===== config.mk =====
export PLATFORM = ihp-sg13g2
export DESIGN_NAME = id_ex_decode_stage
export DESIGN_NICKNAME = d
export VERILOG_FILES = /design/src/rtl/id_ex_decode_stage.sv
export SDC_FILE = /design/constraint.sdc
export NUM_CORES = 1
export LEC_CHECK = 0
export BUFFER_PORTS_ARGS = -buffer_cell sg13g2_buf_2
export CORE_MARGIN = 25
export CORE_UTILIZATION = 37
export CTS_BUF_LIST = sg13g2_buf_8
export CTS_CLUSTER_DIAMETER = 60
export CTS_CLUSTER_SIZE = 4
export DETAILED_ROUTE_END_ITERATION = 7
export HOLD_SLACK_MARGIN = 0.1
export SLEW_MARGIN = 20
export SYNTH_ARGS = -nofsm -noshare
export SYNTH_HDL_FRONTEND = slang
export SYNTH_SLANG_ARGS = --single-unit

===== constraint.sdc =====
create_clock -name clk -period 1.6 [get_ports clk]
set_input_delay 0.16 -clock clk [delete_from_list [all_inputs] [get_ports clk]]
set_output_delay 0.16 -clock clk [all_outputs]
set_load 0.005 [all_outputs]

===== src/rtl/id_ex_decode_stage.sv =====
// id_ex_decode_stage
//   Decode stage in front of the ALU. Fetched instructions arrive over a
//   valid/ready handshake. The RV32I subset is decoded into ALU control
//   (alu_signal, func_code, imm) and memory/writeback flags. The result is
//   held in the ID/EX pipeline register.
//   The stage inserts exactly one bubble on a load-use hazard. A branch flush
//   squashes both the held instruction and the incoming one.
//
// Configuration macro: ILLEGAL_TRAP_EN
//   Defined     : unknown opcodes are marked with ex_illegal=1.
//   Not defined : unknown opcodes pass through as a silent NOP, and the
//                 ex_illegal port does not exist.
//
// Ports
//   clk, rst          clock, synchronous active-high reset
//   if_valid/if_ready fetch handshake
//   if_inst, if_pc    instruction word and its address
//   flush             branch mispredict, kills held and incoming instruction
//   ex_valid/ex_ready ID/EX register handshake towards EX
//   ex_alu_signal     ALU operation class (ALU_NOP..IMM codes)
//   ex_func_code      {inst[30], funct3} for R-type, {1'b0, funct3} otherwise
//   ex_imm            sign-extended immediate
//   ex_pc             pc of the held instruction
//   ex_rs1/ex_rs2     source indices, 0 when the source is unused
//   ex_rd             destination index, 0 when nothing is written back
//   ex_mem_read/ex_mem_write/ex_reg_write/ex_branch   control flags
//   ex_illegal        unknown opcode marker (ILLEGAL_TRAP_EN only)

`ifndef ALU_NOP
`define ALU_NOP     3'd0
`define BINARY      3'd1
`define IMM_BINARY  3'd2
`define BRANCH_COND 3'd3
`define MEM_ADDR    3'd4
`define PC_BASED    3'd5
`define IMM         3'd6
`endif

module id_ex_decode_stage #(
    parameter int LEN = 32
) (
    input  logic           clk,
    input  logic           rst,
    input  logic           if_valid,
    output logic           if_ready,
    input  logic [LEN-1:0] if_inst,
    input  logic [LEN-1:0] if_pc,
    input  logic           flush,
    output logic           ex_valid,
    input  logic           ex_ready,
    output logic [2:0]     ex_alu_signal,
    output logic [3:0]     ex_func_code,
    output logic [LEN-1:0] ex_imm,
    output logic [LEN-1:0] ex_pc,
    output logic [4:0]     ex_rs1,
    output logic [4:0]     ex_rs2,
    output logic [4:0]     ex_rd,
    output logic           ex_mem_read,
    output logic           ex_mem_write,
    output logic           ex_reg_write,
`ifdef ILLEGAL_TRAP_EN
    output logic           ex_illegal,
`endif
    output logic           ex_branch
);

    localparam logic [6:0] OP_R      = 7'b0110011;
    localparam logic [6:0] OP_I      = 7'b0010011;
    localparam logic [6:0] OP_LOAD   = 7'b0000011;
    localparam logic [6:0] OP_STORE  = 7'b0100011;
    localparam logic [6:0] OP_BRANCH = 7'b1100011;
    localparam logic [6:0] OP_AUIPC  = 7'b0010111;
    localparam logic [6:0] OP_LUI    = 7'b0110111;

    logic [31:0] inst;
    logic [6:0]  opcode;
    logic [2:0]  funct3;
    logic [31:0] imm_i, imm_s, imm_b, imm_u;

    assign inst   = if_inst[31:0];
    assign opcode = inst[6:0];
    assign funct3 = inst[14:12];

    assign imm_i = {{20{inst[31]}}, inst[31:20]};
    assign imm_s = {{20{inst[31]}}, inst[31:25], inst[11:7]};
    assign imm_b = {{19{inst[31]}}, inst[31], inst[7], inst[30:25], inst[11:8], 1'b0};
    assign imm_u = {inst[31:12], 12'b0};

    // Decoded view of the incoming instruction
    logic [2:0]  d_alu;
    logic [3:0]  d_func;
    logic [31:0] d_imm32;
    logic [4:0]  d_rs1, d_rs2, d_rd;
    logic        d_mem_read, d_mem_write, d_reg_write, d_branch, d_illegal;

    always_comb begin
        d_alu       = `ALU_NOP;
        d_func      = {1'b0, funct3};
        d_imm32     = '0;
        d_rs1       = '0;
        d_rs2       = '0;
        d_rd        = '0;
        d_mem_read  = 1'b0;
        d_mem_write = 1'b0;
        d_reg_write = 1'b0;
        d_branch    = 1'b0;
        d_illegal   = 1'b0;
        unique case (opcode)
            OP_R: begin
                d_alu       = `BINARY;
                d_func      = {inst[30], funct3};
                d_rs1       = inst[19:15];
                d_rs2       = inst[24:20];
                d_rd        = inst[11:7];
                d_reg_write = 1'b1;
            end
            OP_I: begin
                d_alu       = `IMM_BINARY;
                d_imm32     = imm_i;
                d_rs1       = inst[19:15];
                d_rd        = inst[11:7];
                d_reg_write = 1'b1;
            end
            OP_LOAD: begin
                d_alu       = `MEM_ADDR;
                d_imm32     = imm_i;
                d_rs1       = inst[19:15];
                d_rd        = inst[11:7];
                d_mem_read  = 1'b1;
                d_reg_write = 1'b1;
            end
            OP_STORE: begin
                d_alu       = `MEM_ADDR;
                d_imm32     = imm_s;
                d_rs1       = inst[19:15];
                d_rs2       = inst[24:20];
                d_mem_write = 1'b1;
            end
            OP_BRANCH: begin
                d_alu    = `BRANCH_COND;
                d_imm32  = imm_b;
                d_rs1    = inst[19:15];
                d_rs2    = inst[24:20];
                d_branch = 1'b1;
            end
            OP_AUIPC: begin
                d_alu       = `PC_BASED;
                d_imm32     = imm_u;
                d_rd        = inst[11:7];
                d_reg_write = 1'b1;
            end
            OP_LUI: begin
                d_alu       = `IMM;
                d_imm32     = imm_u;
                d_rd        = inst[11:7];
                d_reg_write = 1'b1;
            end
            default: begin
                d_illegal = 1'b1;
            end
        endcase
        // Writes to x0 are dropped here so downstream never sees rd=0 with reg_write=1
        if (d_rd == 5'd0) begin
            d_reg_write = 1'b0;
        end
    end

    // Unused sources decode to index 0, and x0 can never match a nonzero ex_rd,
    // so the plain equality compare already covers the "if used" qualifier.
    logic hz;
    logic advance;

    assign hz = ex_valid && ex_mem_read && (ex_rd != 5'd0) &&
                ((d_rs1 == ex_rd) || (d_rs2 == ex_rd));
    assign advance  = !ex_valid || ex_ready;
    assign if_ready = advance && !hz && !flush && !rst;

    logic ill_q;

    always_ff @(posedge clk) begin
        if (rst || flush) begin
            ex_valid      <= 1'b0;
            ex_alu_signal <= `ALU_NOP;
            ex_func_code  <= '0;
            ex_imm        <= '0;
            ex_pc         <= '0;
            ex_rs1        <= '0;
            ex_rs2        <= '0;
            ex_rd         <= '0;
            ex_mem_read   <= 1'b0;
            ex_mem_write  <= 1'b0;
            ex_reg_write  <= 1'b0;
            ex_branch     <= 1'b0;
            ill_q         <= 1'b0;
        end else if (advance) begin
            if (if_valid && if_ready) begin
                ex_valid      <= 1'b1;
                ex_alu_signal <= d_alu;
                ex_func_code  <= d_func;
                ex_imm        <= LEN'($signed(d_imm32));
                ex_pc         <= if_pc;
                ex_rs1        <= d_rs1;
                ex_rs2        <= d_rs2;
                ex_rd         <= d_rd;
                ex_mem_read   <= d_mem_read;
                ex_mem_write  <= d_mem_write;
                ex_reg_write  <= d_reg_write;
                ex_branch     <= d_branch;
                ill_q         <= d_illegal;
            end else begin
                // Bubble: nothing offered, or a load-use hazard is being resolved
                ex_valid      <= 1'b0;
                ex_alu_signal <= `ALU_NOP;
                ex_func_code  <= '0;
                ex_imm        <= '0;
                ex_pc         <= '0;
                ex_rs1        <= '0;
                ex_rs2        <= '0;
                ex_rd         <= '0;
                ex_mem_read   <= 1'b0;
                ex_mem_write  <= 1'b0;
                ex_reg_write  <= 1'b0;
                ex_branch     <= 1'b0;
                ill_q         <= 1'b0;
            end
        end
    end

`ifdef ILLEGAL_TRAP_EN
    assign ex_illegal = ill_q;
`else
    // Without the trap, an unknown opcode is still held as a valid ALU_NOP
    logic unused_ill;
    assign unused_ill = ill_q;
`endif

endmodule

# Yosys cells after proc, flatten, opt, wreduce, memory -nomap -nowiden
# Index checks and enable logic that the tools add are counted.
dict set report classes {
  reduce_logical 22
  n_eq_ne 9
  muxes 23
}
# cell count
set op_table {}
lappend op_table {{$pmux 32 s4} 1}
lappend op_table {{$mux 32} 2}
lappend op_table {{$mux 5} 6}
lappend op_table {{$eq 7x6->1 const B} 3}
lappend op_table {{$pmux 3 s6} 1}
lappend op_table {{$eq 7x5->1 const B} 2}
lappend op_table {{$eq 5x5->1} 2}
lappend op_table {{$mux 1} 10}
lappend op_table {{$reduce_or 5->1} 2}
lappend op_table {{$mux 4} 2}
lappend op_table {{$eq 7x2->1 const B} 1}
lappend op_table {{$eq 7x7->1 const B} 1}
lappend op_table {{$logic_and 1x1->1} 7}
lappend op_table {{$reduce_or 2->1} 3}
lappend op_table {{$logic_not 5->1} 1}
lappend op_table {{$reduce_bool 5->1} 1}
lappend op_table {{$logic_not 1->1} 4}
lappend op_table {{$logic_or 1x1->1} 3}
lappend op_table {{$mux 3} 1}
lappend op_table {{$reduce_or 3->1} 1}
dict set report word_totals {
  ff_bits 91
  out_inout_bits 92
  in_bits 69
}

# Logic depth before layout (Yosys ltp)
# Gate-level depths: netlist (run 1).
dict set report depth {
  depth_word 12
  depth_mapped 10
}

# Least setup slack after synthesis (run 1)
# OpenSTA, ideal clock, no wires.
dict set report synth_timing {
  kind {input-to-reg}
  from {in if_inst[3]}
  to {reg ex_rs1[0]}
  cell_stages 9
  required_time_ps 1464
  t_arrival_ps 1342
  slack_ps 122
  n_path_buf 2
  path_cell_list {nand3b_1 buf_4 or4_1 o21ai_1 a22oi_1 a22oi_1 buf_8 nand4_1 o21ai_1}
}
dict set report synth_between {
  elab_chain_len 12
  elab_cells_between_ends 19
  classes_between {eq/ne: 7; mux: 3; reduce/logical: 9}
}
# item line_no
set synth_rtl {}
lappend synth_rtl {{from (decl)} 46} ;# input logic [LEN-1:0] if_inst,
lappend synth_rtl {{$eq 7x7->1 (tied with other cells)} 108} ;# unique case (opcode)
lappend synth_rtl {{$reduce_or 5->1 (no line) / $reduce_or 3->1 (equally long branches)} -}
lappend synth_rtl {{$mux 5} 108}
lappend synth_rtl {{$eq 5x5->1} 174} ;# ((d_rs1 == ex_rd) || (d_rs2 == ex_rd));
lappend synth_rtl {{$logic_or 1x1->1} 174}
lappend synth_rtl {{$logic_and 1x1->1} 173} ;# assign hz = ex_valid && ex_mem_read && (ex_rd != 5'd0) &&
lappend synth_rtl {{$logic_not 1->1} 176} ;# assign if_ready = advance && !hz && !flush && !rst;
lappend synth_rtl {{$logic_and 1x1->1 (3 in a row)} 176}
lappend synth_rtl {{$logic_and 1x1->1} 196} ;# if (if_valid && if_ready) begin
lappend synth_rtl {{$mux 5 (*)} 196}
lappend synth_rtl {{to (signal assigned)} 202} ;# ex_rs1 <= d_rs1;
lappend synth_rtl {{to (decl)} 55} ;# output logic [4:0] ex_rs1,
# Mark *: on every way between the ends. The rest lies on a longest branch, timed or not.
# A chain may end at the register's enable or synchronous reset.

# Worst setup path in the final report (run 1)
dict set report layout_timing {
  from {reg ex_rd[3]}
  to {out if_ready}
}
dict set report layout_between {
  elab_chain_len 7
  elab_cells_between_ends 10
  classes_between {eq/ne: 2; reduce/logical: 8}
}
# item line_no
set layout_rtl {}
lappend layout_rtl {{from (decl)} 57} ;# output logic [4:0] ex_rd,
lappend layout_rtl {{from (signal assigned)} 204} ;# ex_rd <= d_rd;
lappend layout_rtl {{$eq 5x5->1 / $reduce_bool 5->1 (equally long branches)} {174, 173}}
lappend layout_rtl {{$logic_or 1x1->1 / $logic_and 1x1->1 (equally long branches)} {174, 173}}
lappend layout_rtl {{$logic_and 1x1->1 (*)} 173}
lappend layout_rtl {{$logic_not 1->1 (*)} 176}
lappend layout_rtl {{$logic_and 1x1->1 (*) (3 in a row)} 176}
lappend layout_rtl {{to (decl)} 45} ;# output logic if_ready,
# Marked as above.

==> summary.txt, run 1 <==
Status
  • Outcome: finished with violations
  • Failing checks: fanout limit

Floorplanning
  • Die Area: 0.0383 mm²
  • Row count: 38
  • Width of the chip: 196 µm
  • # Taps: 0
  • Initial core utilization: 37.7%
  • I/O Pins: 161
  • Core ar.: 0.0208 mm²
  • Die H: 196 µm

Pwr
  • P_sw: 0.768 mW
  • Switch share: 16.0%
  • VDD IR max: 4010 µV
  • Pwr Total: 4.81 mW
  • Seq pwr share: 65.1%
  • Leak pwr: 664 nW
  • Int Pwr: 4.04 mW
  • Logic pwr share: 6.3%
  • PD cells: 431 mW/mm²
  • Clock Power Share: 28.6%

Detailed routing
  • 1st-pass router iterations: 4
  • Drt wl/cell: 26.6 µm
  • Post-DRT Antenna Nets: 0
  • Vias per std cell: 5.29
  • Number of DRC markers in iteration 0: 195
  • Drt drc: 0
  • Via Count: 4383
  • Final wirelength: 22100 µm

Worst setup path
  • CP endpoint kind: output pin
  • Critical-path maximum fanout: 7
  • CP Data Required Time: 1440 ps
  • CP Data Arrival Time: 1410 ps
  • Worst setup path category: flip-flop to output pin
  • Startpoint types: flip-flop

Timing
  • Fin worst setup slack: 34.3 ps
  • Worst Clk Skew: 3.53 ps
  • Setup violations, final: 0
  • Fmax achieved: 639 MHz
  • Least-Margin Pin Slew: 304 ps
  • Max-fanout violation count: 1
  • Final Cycle Share: 97.9%
  • Final Hold Violating Endpoints: 0
  • Worst hold margin: 115 ps
  • Fin. max-slew vios: 0
  • Worst rel slew slack: 87.9%
  • Post-route minimum period: 1570 ps
  • RSZ-0062 raised after global routing: true
  • Setup TNS: 0 ps

Global routing
  • First-pass GRT wire length: 32600 µm
  • GR Overflow Total: 0
  • GRT Overall Usage: 7.60%
  • Initial antenna violation count: 0
  • Vias in the first global route: 4598
  • Pin count of the biggest net entering global routing: 17

Finish
  • Count of antenna diodes in the layout: 0
  • Share of layout cells above drive strength 1: 24.6%
  • Final Util: 53.6%
  • Area growth syn-to-layout: 42.1%
  • Nets@finish: 895

Placed design
  • PortBufs: 160
  • Placer Congestion: 0.585
  • DP Wirelength: 17700 µm
  • Pre-CTS setup slack: -31.9 ps

Logic synthesis
  • Synth top area cells: dfrbpq_1 57%, o21ai_1 11%, nand2_1 9.3%
  • Post-Syn Area: 0.00785 mm²
  • Synth Register Bits: 91
  • Area share of the largest cell type after synthesis: 56.8%
  • Avg Inst Size Synth: 15.8 µm²
  • Yosys Warn Count: 1
  • Count of different cell masters after synthesis: 31
  • Sequential area share after synthesis: 56.8%
  • Synth area leader: dfrbpq_1
  • Syn Inst Count: 497

Clock network
  • CTS sink cnt: 91
  • Clock Latency Late Sink: 230 ps
  • CTS H-tree lvls: 4
  • Num CTS Buffers: 17
  • Clock Root Buffer: buf_8
  • CTS clock-pin slew for the worst setup and hold paths: 30 ps
  • TritonCTS clock tree: done
  • Bufs on Longest Clock Path: 2

Worst hold path
  • Min-delay worst type: input pin to flip-flop

Job
  • Max_cap viols: 0
==> what timing repair did <==
action	in CTS	in global routing
setup endpoints to repair	1	32
setup buffers	1	5
gates resized for setup	2	6
hold buffers	27	1
endpoints found under the hold margin	28	1
pin swaps	1	8
==> cells in the mapped netlist <==
master and count:
nor4_1 4, inv_2 1, a21oi_2 1, nand3_1 12, and3_1 7, nand4_1 7
inv_1 56, a21o_1 1, or4_1 2, o21ai_1 98, a22oi_1 5, nor4_2 1
a21oi_1 35, nor2_1 16, xnor2_1 2, nor3_1 2, buf_4 2, nand3b_1 5
nand2b_1 4, and4_1 1, nor2b_1 3, buf_2 6, xor2_1 1, or2_1 2
buf_1 20, a221oi_1 3, buf_8 1, dfrbpq_1 91, nand2_1 101, tiehi 1
and2_1 6
==> layer usage <==
layer	GRT usage, %	vias to the layer above	wire length [µm]
Metal5	0	-	0
Metal4	0.308	0	877
Metal3	12.5	125	10300
Metal2	18.2	1974	10900
Metal1	-	2284	-
==> registers in the layout (all words and copies together), names as in the netlist <==
register,cells
ex_branch,1
ex_rs1,5
ex_imm,32
ex_alu_signal,3
ex_mem_write,1
ex_rs2,5
ex_func_code,4
ex_reg_write,1
ex_valid,1
ex_pc,32
ex_mem_read,1
ex_rd,5
==> worst max-delay path: stages, from the launching register on <==
cell and delay, ps:
dfrbpq_2 220, xnor2_1 110, and3_1 110, o21ai_1 130, a22oi_1 100, a22oi_1 120
buf_4 130, buf_8 70, and2_1 80, buf_2 80
==> through the flow <==
step           instance area (µm²)  cells
6_report                     11200    829
5_1_grt                      11200    829
4_1_cts                      11100    823
3_5_place_dp                 10200    773
3_3_place_gp                 10200    773
2_1_floorplan                 8510    587
==> logic make-up after synthesis <==
logic type / synth area share (%)
flops: 56.8
xor+xnor: 0.554
buf+inv: 7.18
simple gates: 18.5
compound gates: 17.0
other cells: 0.0924
==> area by class of cell <==
class | instances | area, µm²
multi-input cells | 319 | 2830
clock buffers | 17 | 401
flip-flops and latches | 91 | 4460
fillers | 1198 | 9660
inverters | 57 | 316
tie cells | 91 | 660
repair buffers | 249 | 2460
clock inverters | 5 | 27.2
==> path summary, 6_finish.rpt <==
check                                 end  depth (start not counted)  slack [ps]              startpoint
setup / recovery                 if_ready                          9          30   ex_rd[3]$_SDFFE_PP0P_
setup reg to reg   ex_imm[2]$_SDFFE_PP0P_                         10          80   ex_rd[3]$_SDFFE_PP0P_
hold / removal    ex_imm[12]$_SDFFE_PP0P_                          3         120             if_inst[12]
hold reg to reg    ex_pc[12]$_SDFFE_PP0P_                          2         280  ex_pc[12]$_SDFFE_PP0P_
==> power groups by stage <==
stage               Sequential (mW)  Combinational [mW]  Clock [mW]
floorplan                      3.16               0.113           0
global placement               3.16               0.251           0
detailed placement             3.16               0.256           0
CTS                            3.13               0.298        1.40
global route                   3.13               0.337        1.48
finish                         3.13               0.304        1.38
==> cell usage in the layout, fill, tap and decap left out <==
master         instances
xor2_1                 1
buf_4                  6
dfrbpq_2               3
nand2b_1               4
a221oi_1               3
nor4_2                 1
inv_1                 59
or4_1                  2
and4_1                 1
nor2_2                 1
buf_2                168
dlygate4sd3_1         28
buf_1                 44
buf_8                 20
and3_1                 7
or2_1                  2
a21oi_1               34
a21o_1                 1
o21ai_1               98
nand3_1               12
nand4_1                7
nand2_1              101
a22oi_1                5
nor3_1                 2
nor2b_1                3
nand3b_1               5
dfrbpq_1              88
a21oi_2                2
nor4_1                 4
and2_1                 6
nor2_1                15
tiehi                 91
inv_2                  3
xnor2_1                2
Note: power is estimated with default switching activity, not from simulation.
==> run 2: changes to the inputs <==
--- a/config.mk
+++ b/config.mk
@@ -6,13 +6,16 @@
 export NUM_CORES = 1
 export LEC_CHECK = 0
 export BUFFER_PORTS_ARGS = -buffer_cell sg13g2_buf_2
+export CELL_PAD_IN_SITES_DETAIL_PLACEMENT = 1
+export CELL_PAD_IN_SITES_GLOBAL_PLACEMENT = 2
 export CORE_MARGIN = 25
-export CORE_UTILIZATION = 37
+export CORE_UTILIZATION = 32
 export CTS_BUF_LIST = sg13g2_buf_8
 export CTS_CLUSTER_DIAMETER = 60
 export CTS_CLUSTER_SIZE = 4
 export DETAILED_ROUTE_END_ITERATION = 7
 export HOLD_SLACK_MARGIN = 0.1
+export PLACE_DENSITY_LB_ADDON = 0.1
 export SLEW_MARGIN = 20
 export SYNTH_ARGS = -nofsm -noshare
 export SYNTH_HDL_FRONTEND = slang
==> run 2 against run 1 <==
Register-to-register slack lost 30 ps. The flow still finishes with violations (fanout limit). Critical path depth unchanged. Clock power about the same. Die area rose by 12%.
==> summary.txt, run 2 (same netlist as run 1, synthesis figures left out) <==
Clock network
  • Num CTS Buffers: 17
  • CTS sink cnt: 91
  • CTS H-tree lvls: 4
  • Clock Latency Late Sink: 230 ps
  • TritonCTS clock tree: done
  • CTS clock-pin slew for the worst setup and hold paths: 30 ps
  • Bufs on Longest Clock Path: 2
  • Clock Root Buffer: buf_8

Timing
  • Fmax achieved: 641 MHz
  • Final Hold Violating Endpoints: 0
  • Worst hold margin: 115 ps
  • Fin. max-slew vios: 0
  • Post-route minimum period: 1560 ps
  • Worst Clk Skew: 3.69 ps
  • Final Cycle Share: 97.5%
  • Setup violations, final: 0
  • Least-Margin Pin Slew: 240 ps
  • Max-fanout violation count: 1
  • RSZ-0062 raised after global routing: true
  • Worst rel slew slack: 90.4%

Global routing
  • GRT Overall Usage: 7.38%
  • GR Overflow Total: 0
  • Vias in the first global route: 4826
  • First-pass GRT wire length: 34500 µm
  • Pin count of the biggest net entering global routing: 17
  • Initial antenna violation count: 0

Pwr
  • VDD IR max: 5630 µV
  • PD cells: 427 mW/mm²
  • Leak pwr: 787 nW

Job
  • Max_cap viols: 0

Finish
  • Area of the multi-input gates: 0.00283 mm²
  • Nets@finish: 904
  • Count of antenna diodes in the layout: 0
  • Filler cells: 1750
  • Share of layout cells above drive strength 1: 24.8%
  • Largest regs: ex_imm (32), ex_pc (32)
  • Area growth syn-to-layout: 43.8%
  • Most common cell after layout, fill and taps aside: buf_2
  • Finished Layout Cells: 838
  • Sequential cell area: 0.00446 mm²
  • Most frequent cells in the layout: 168 x buf_2, 101 x nand2_1, 98 x o21ai_1

Worst setup path
  • Critical path cell sequence: inv_4, a221oi_1, a221oi_1, o21ai_1, a22oi_1, buf_2, buf_8, and2_1, buf_2
  • Critical-path maximum fanout: 4
  • Worst setup path category: flip-flop to output pin
  • Critical Path Max Stage Delay: 240 ps
  • CP endpoint kind: output pin
  • Crit path max-delay cell type: a221oi_1
  • CP Data Required Time: 1440 ps
  • Startpoint types: flip-flop
  • CP Data Arrival Time: 1400 ps

Status
  • Outcome: finished with violations
  • Failing checks: fanout limit

Placed design
  • Placed Cells: 777
  • Placer Congestion: 0.555
  • PortBufs: 160
  • DP Wirelength: 19000 µm

Detailed routing
  • Post-DRT Antenna Nets: 0
  • Drt drc: 0
  • 1st-pass router iterations: 4
  • Final wirelength: 23500 µm
  • Vias per std cell: 5.11
  • Via Count: 4284
  • Drt wl/cell: 28.0 µm
  • Number of DRC markers in iteration 0: 139

Floorplanning
  • Core ar.: 0.0242 mm²
  • # Taps: 0
  • Die H: 207 µm
  • I/O Pins: 161
  • Die Area: 0.0427 mm²
  • Row count: 41
  • Width of the chip: 207 µm
  • Initial core utilization: 32.5%

Worst hold path
  • Min-delay worst type: input pin to flip-flop
## run 2: cell types whose count changed in the layout (fill, tap and decap cells not counted)
cell	delta
dlygate4sd3_1	+1
buf_8	+3
nor2_2	-1
inv_4	+1
nor2_1	+1
buf_1	+3
buf_4	+2
inv_2	-1
## run 2: what timing repair did
action,CTS,global route
setup buffers,5,5
hold buffers,28,1
cloned,0,0
resized for setup,3,13
endpoints found under the hold margin,30,1
endpoints found under the setup margin,1,41
pin swaps,4,5
## run 2: area by class of cell
cell class | instances | share of cell area (%)
Clock buffer | 17 | 3.55
Clock inverter | 5 | 0.241
Inverter | 57 | 2.83
Multi-Input combinational cell | 319 | 25.1
Sequential cell | 91 | 39.5
Tie cell | 91 | 5.85
Timing Repair Buffer | 258 | 23.0
## run 2: per-layer routing
| layer | vias to the layer above | wire, µm | track usage, % |
|---|---|---|---|
| Metal5 | - | 0 | 0 |
| Metal4 | 0 | 106 | 0 |
| Metal3 | 18 | 10700 | 12.2 |
| Metal2 | 1947 | 12700 | 17.9 |
| Metal1 | 2319 | - | - |
## run 2: worst max-delay path: cells and delay by family (launching register included)
| family | cells | cell delay (ps) |
|---|---|---|
| AOI/OAI and AO/OA | 4 | 610 |
| buffers and inverters | 4 | 290 |
| DFF | 1 | 200 |
| and+or+nand+nor | 1 | 70 |
## run 2: per-stage QoR
stage               total power [mW]  setup slack [ps]  TNS [ps]  cell area, µm²  util, %
floorplan                       3.27               122         0            8510        -
global placement                3.42             -41.8      -600           10300     42.4
detailed placement              3.42              -110     -3910           10300     42.4
CTS                             4.86              8.66         0           11200     46.3
global route                    4.99             -71.5      -762           11300     46.7
finish                          4.82              40.4         0           11300     46.7
## run 2: worst paths after layout
kind / from / cells after the start / slack, ps / to
worst max-delay path: ex_rd[1]$_SDFFE_PP0P_ / 9 / 40 / if_ready
worst min-delay path: if_pc[3] / 3 / 110 / ex_pc[3]$_SDFFE_PP0P_
worst max register to register: ex_rd[1]$_SDFFE_PP0P_ / 10 / 50 / ex_imm[19]$_SDFFE_PP0P_
worst min register to register: ex_rs1[2]$_SDFFE_PP0P_ / 2 / 280 / ex_rs1[2]$_SDFFE_PP0P_
## run 2: power breakdown
part | internal, mW | switching (mW)
Sequential | 3.12 | 0.0108
Clock | 0.783 | 0.600
Combinational | 0.145 | 0.167
Total | 4.05 | 0.778
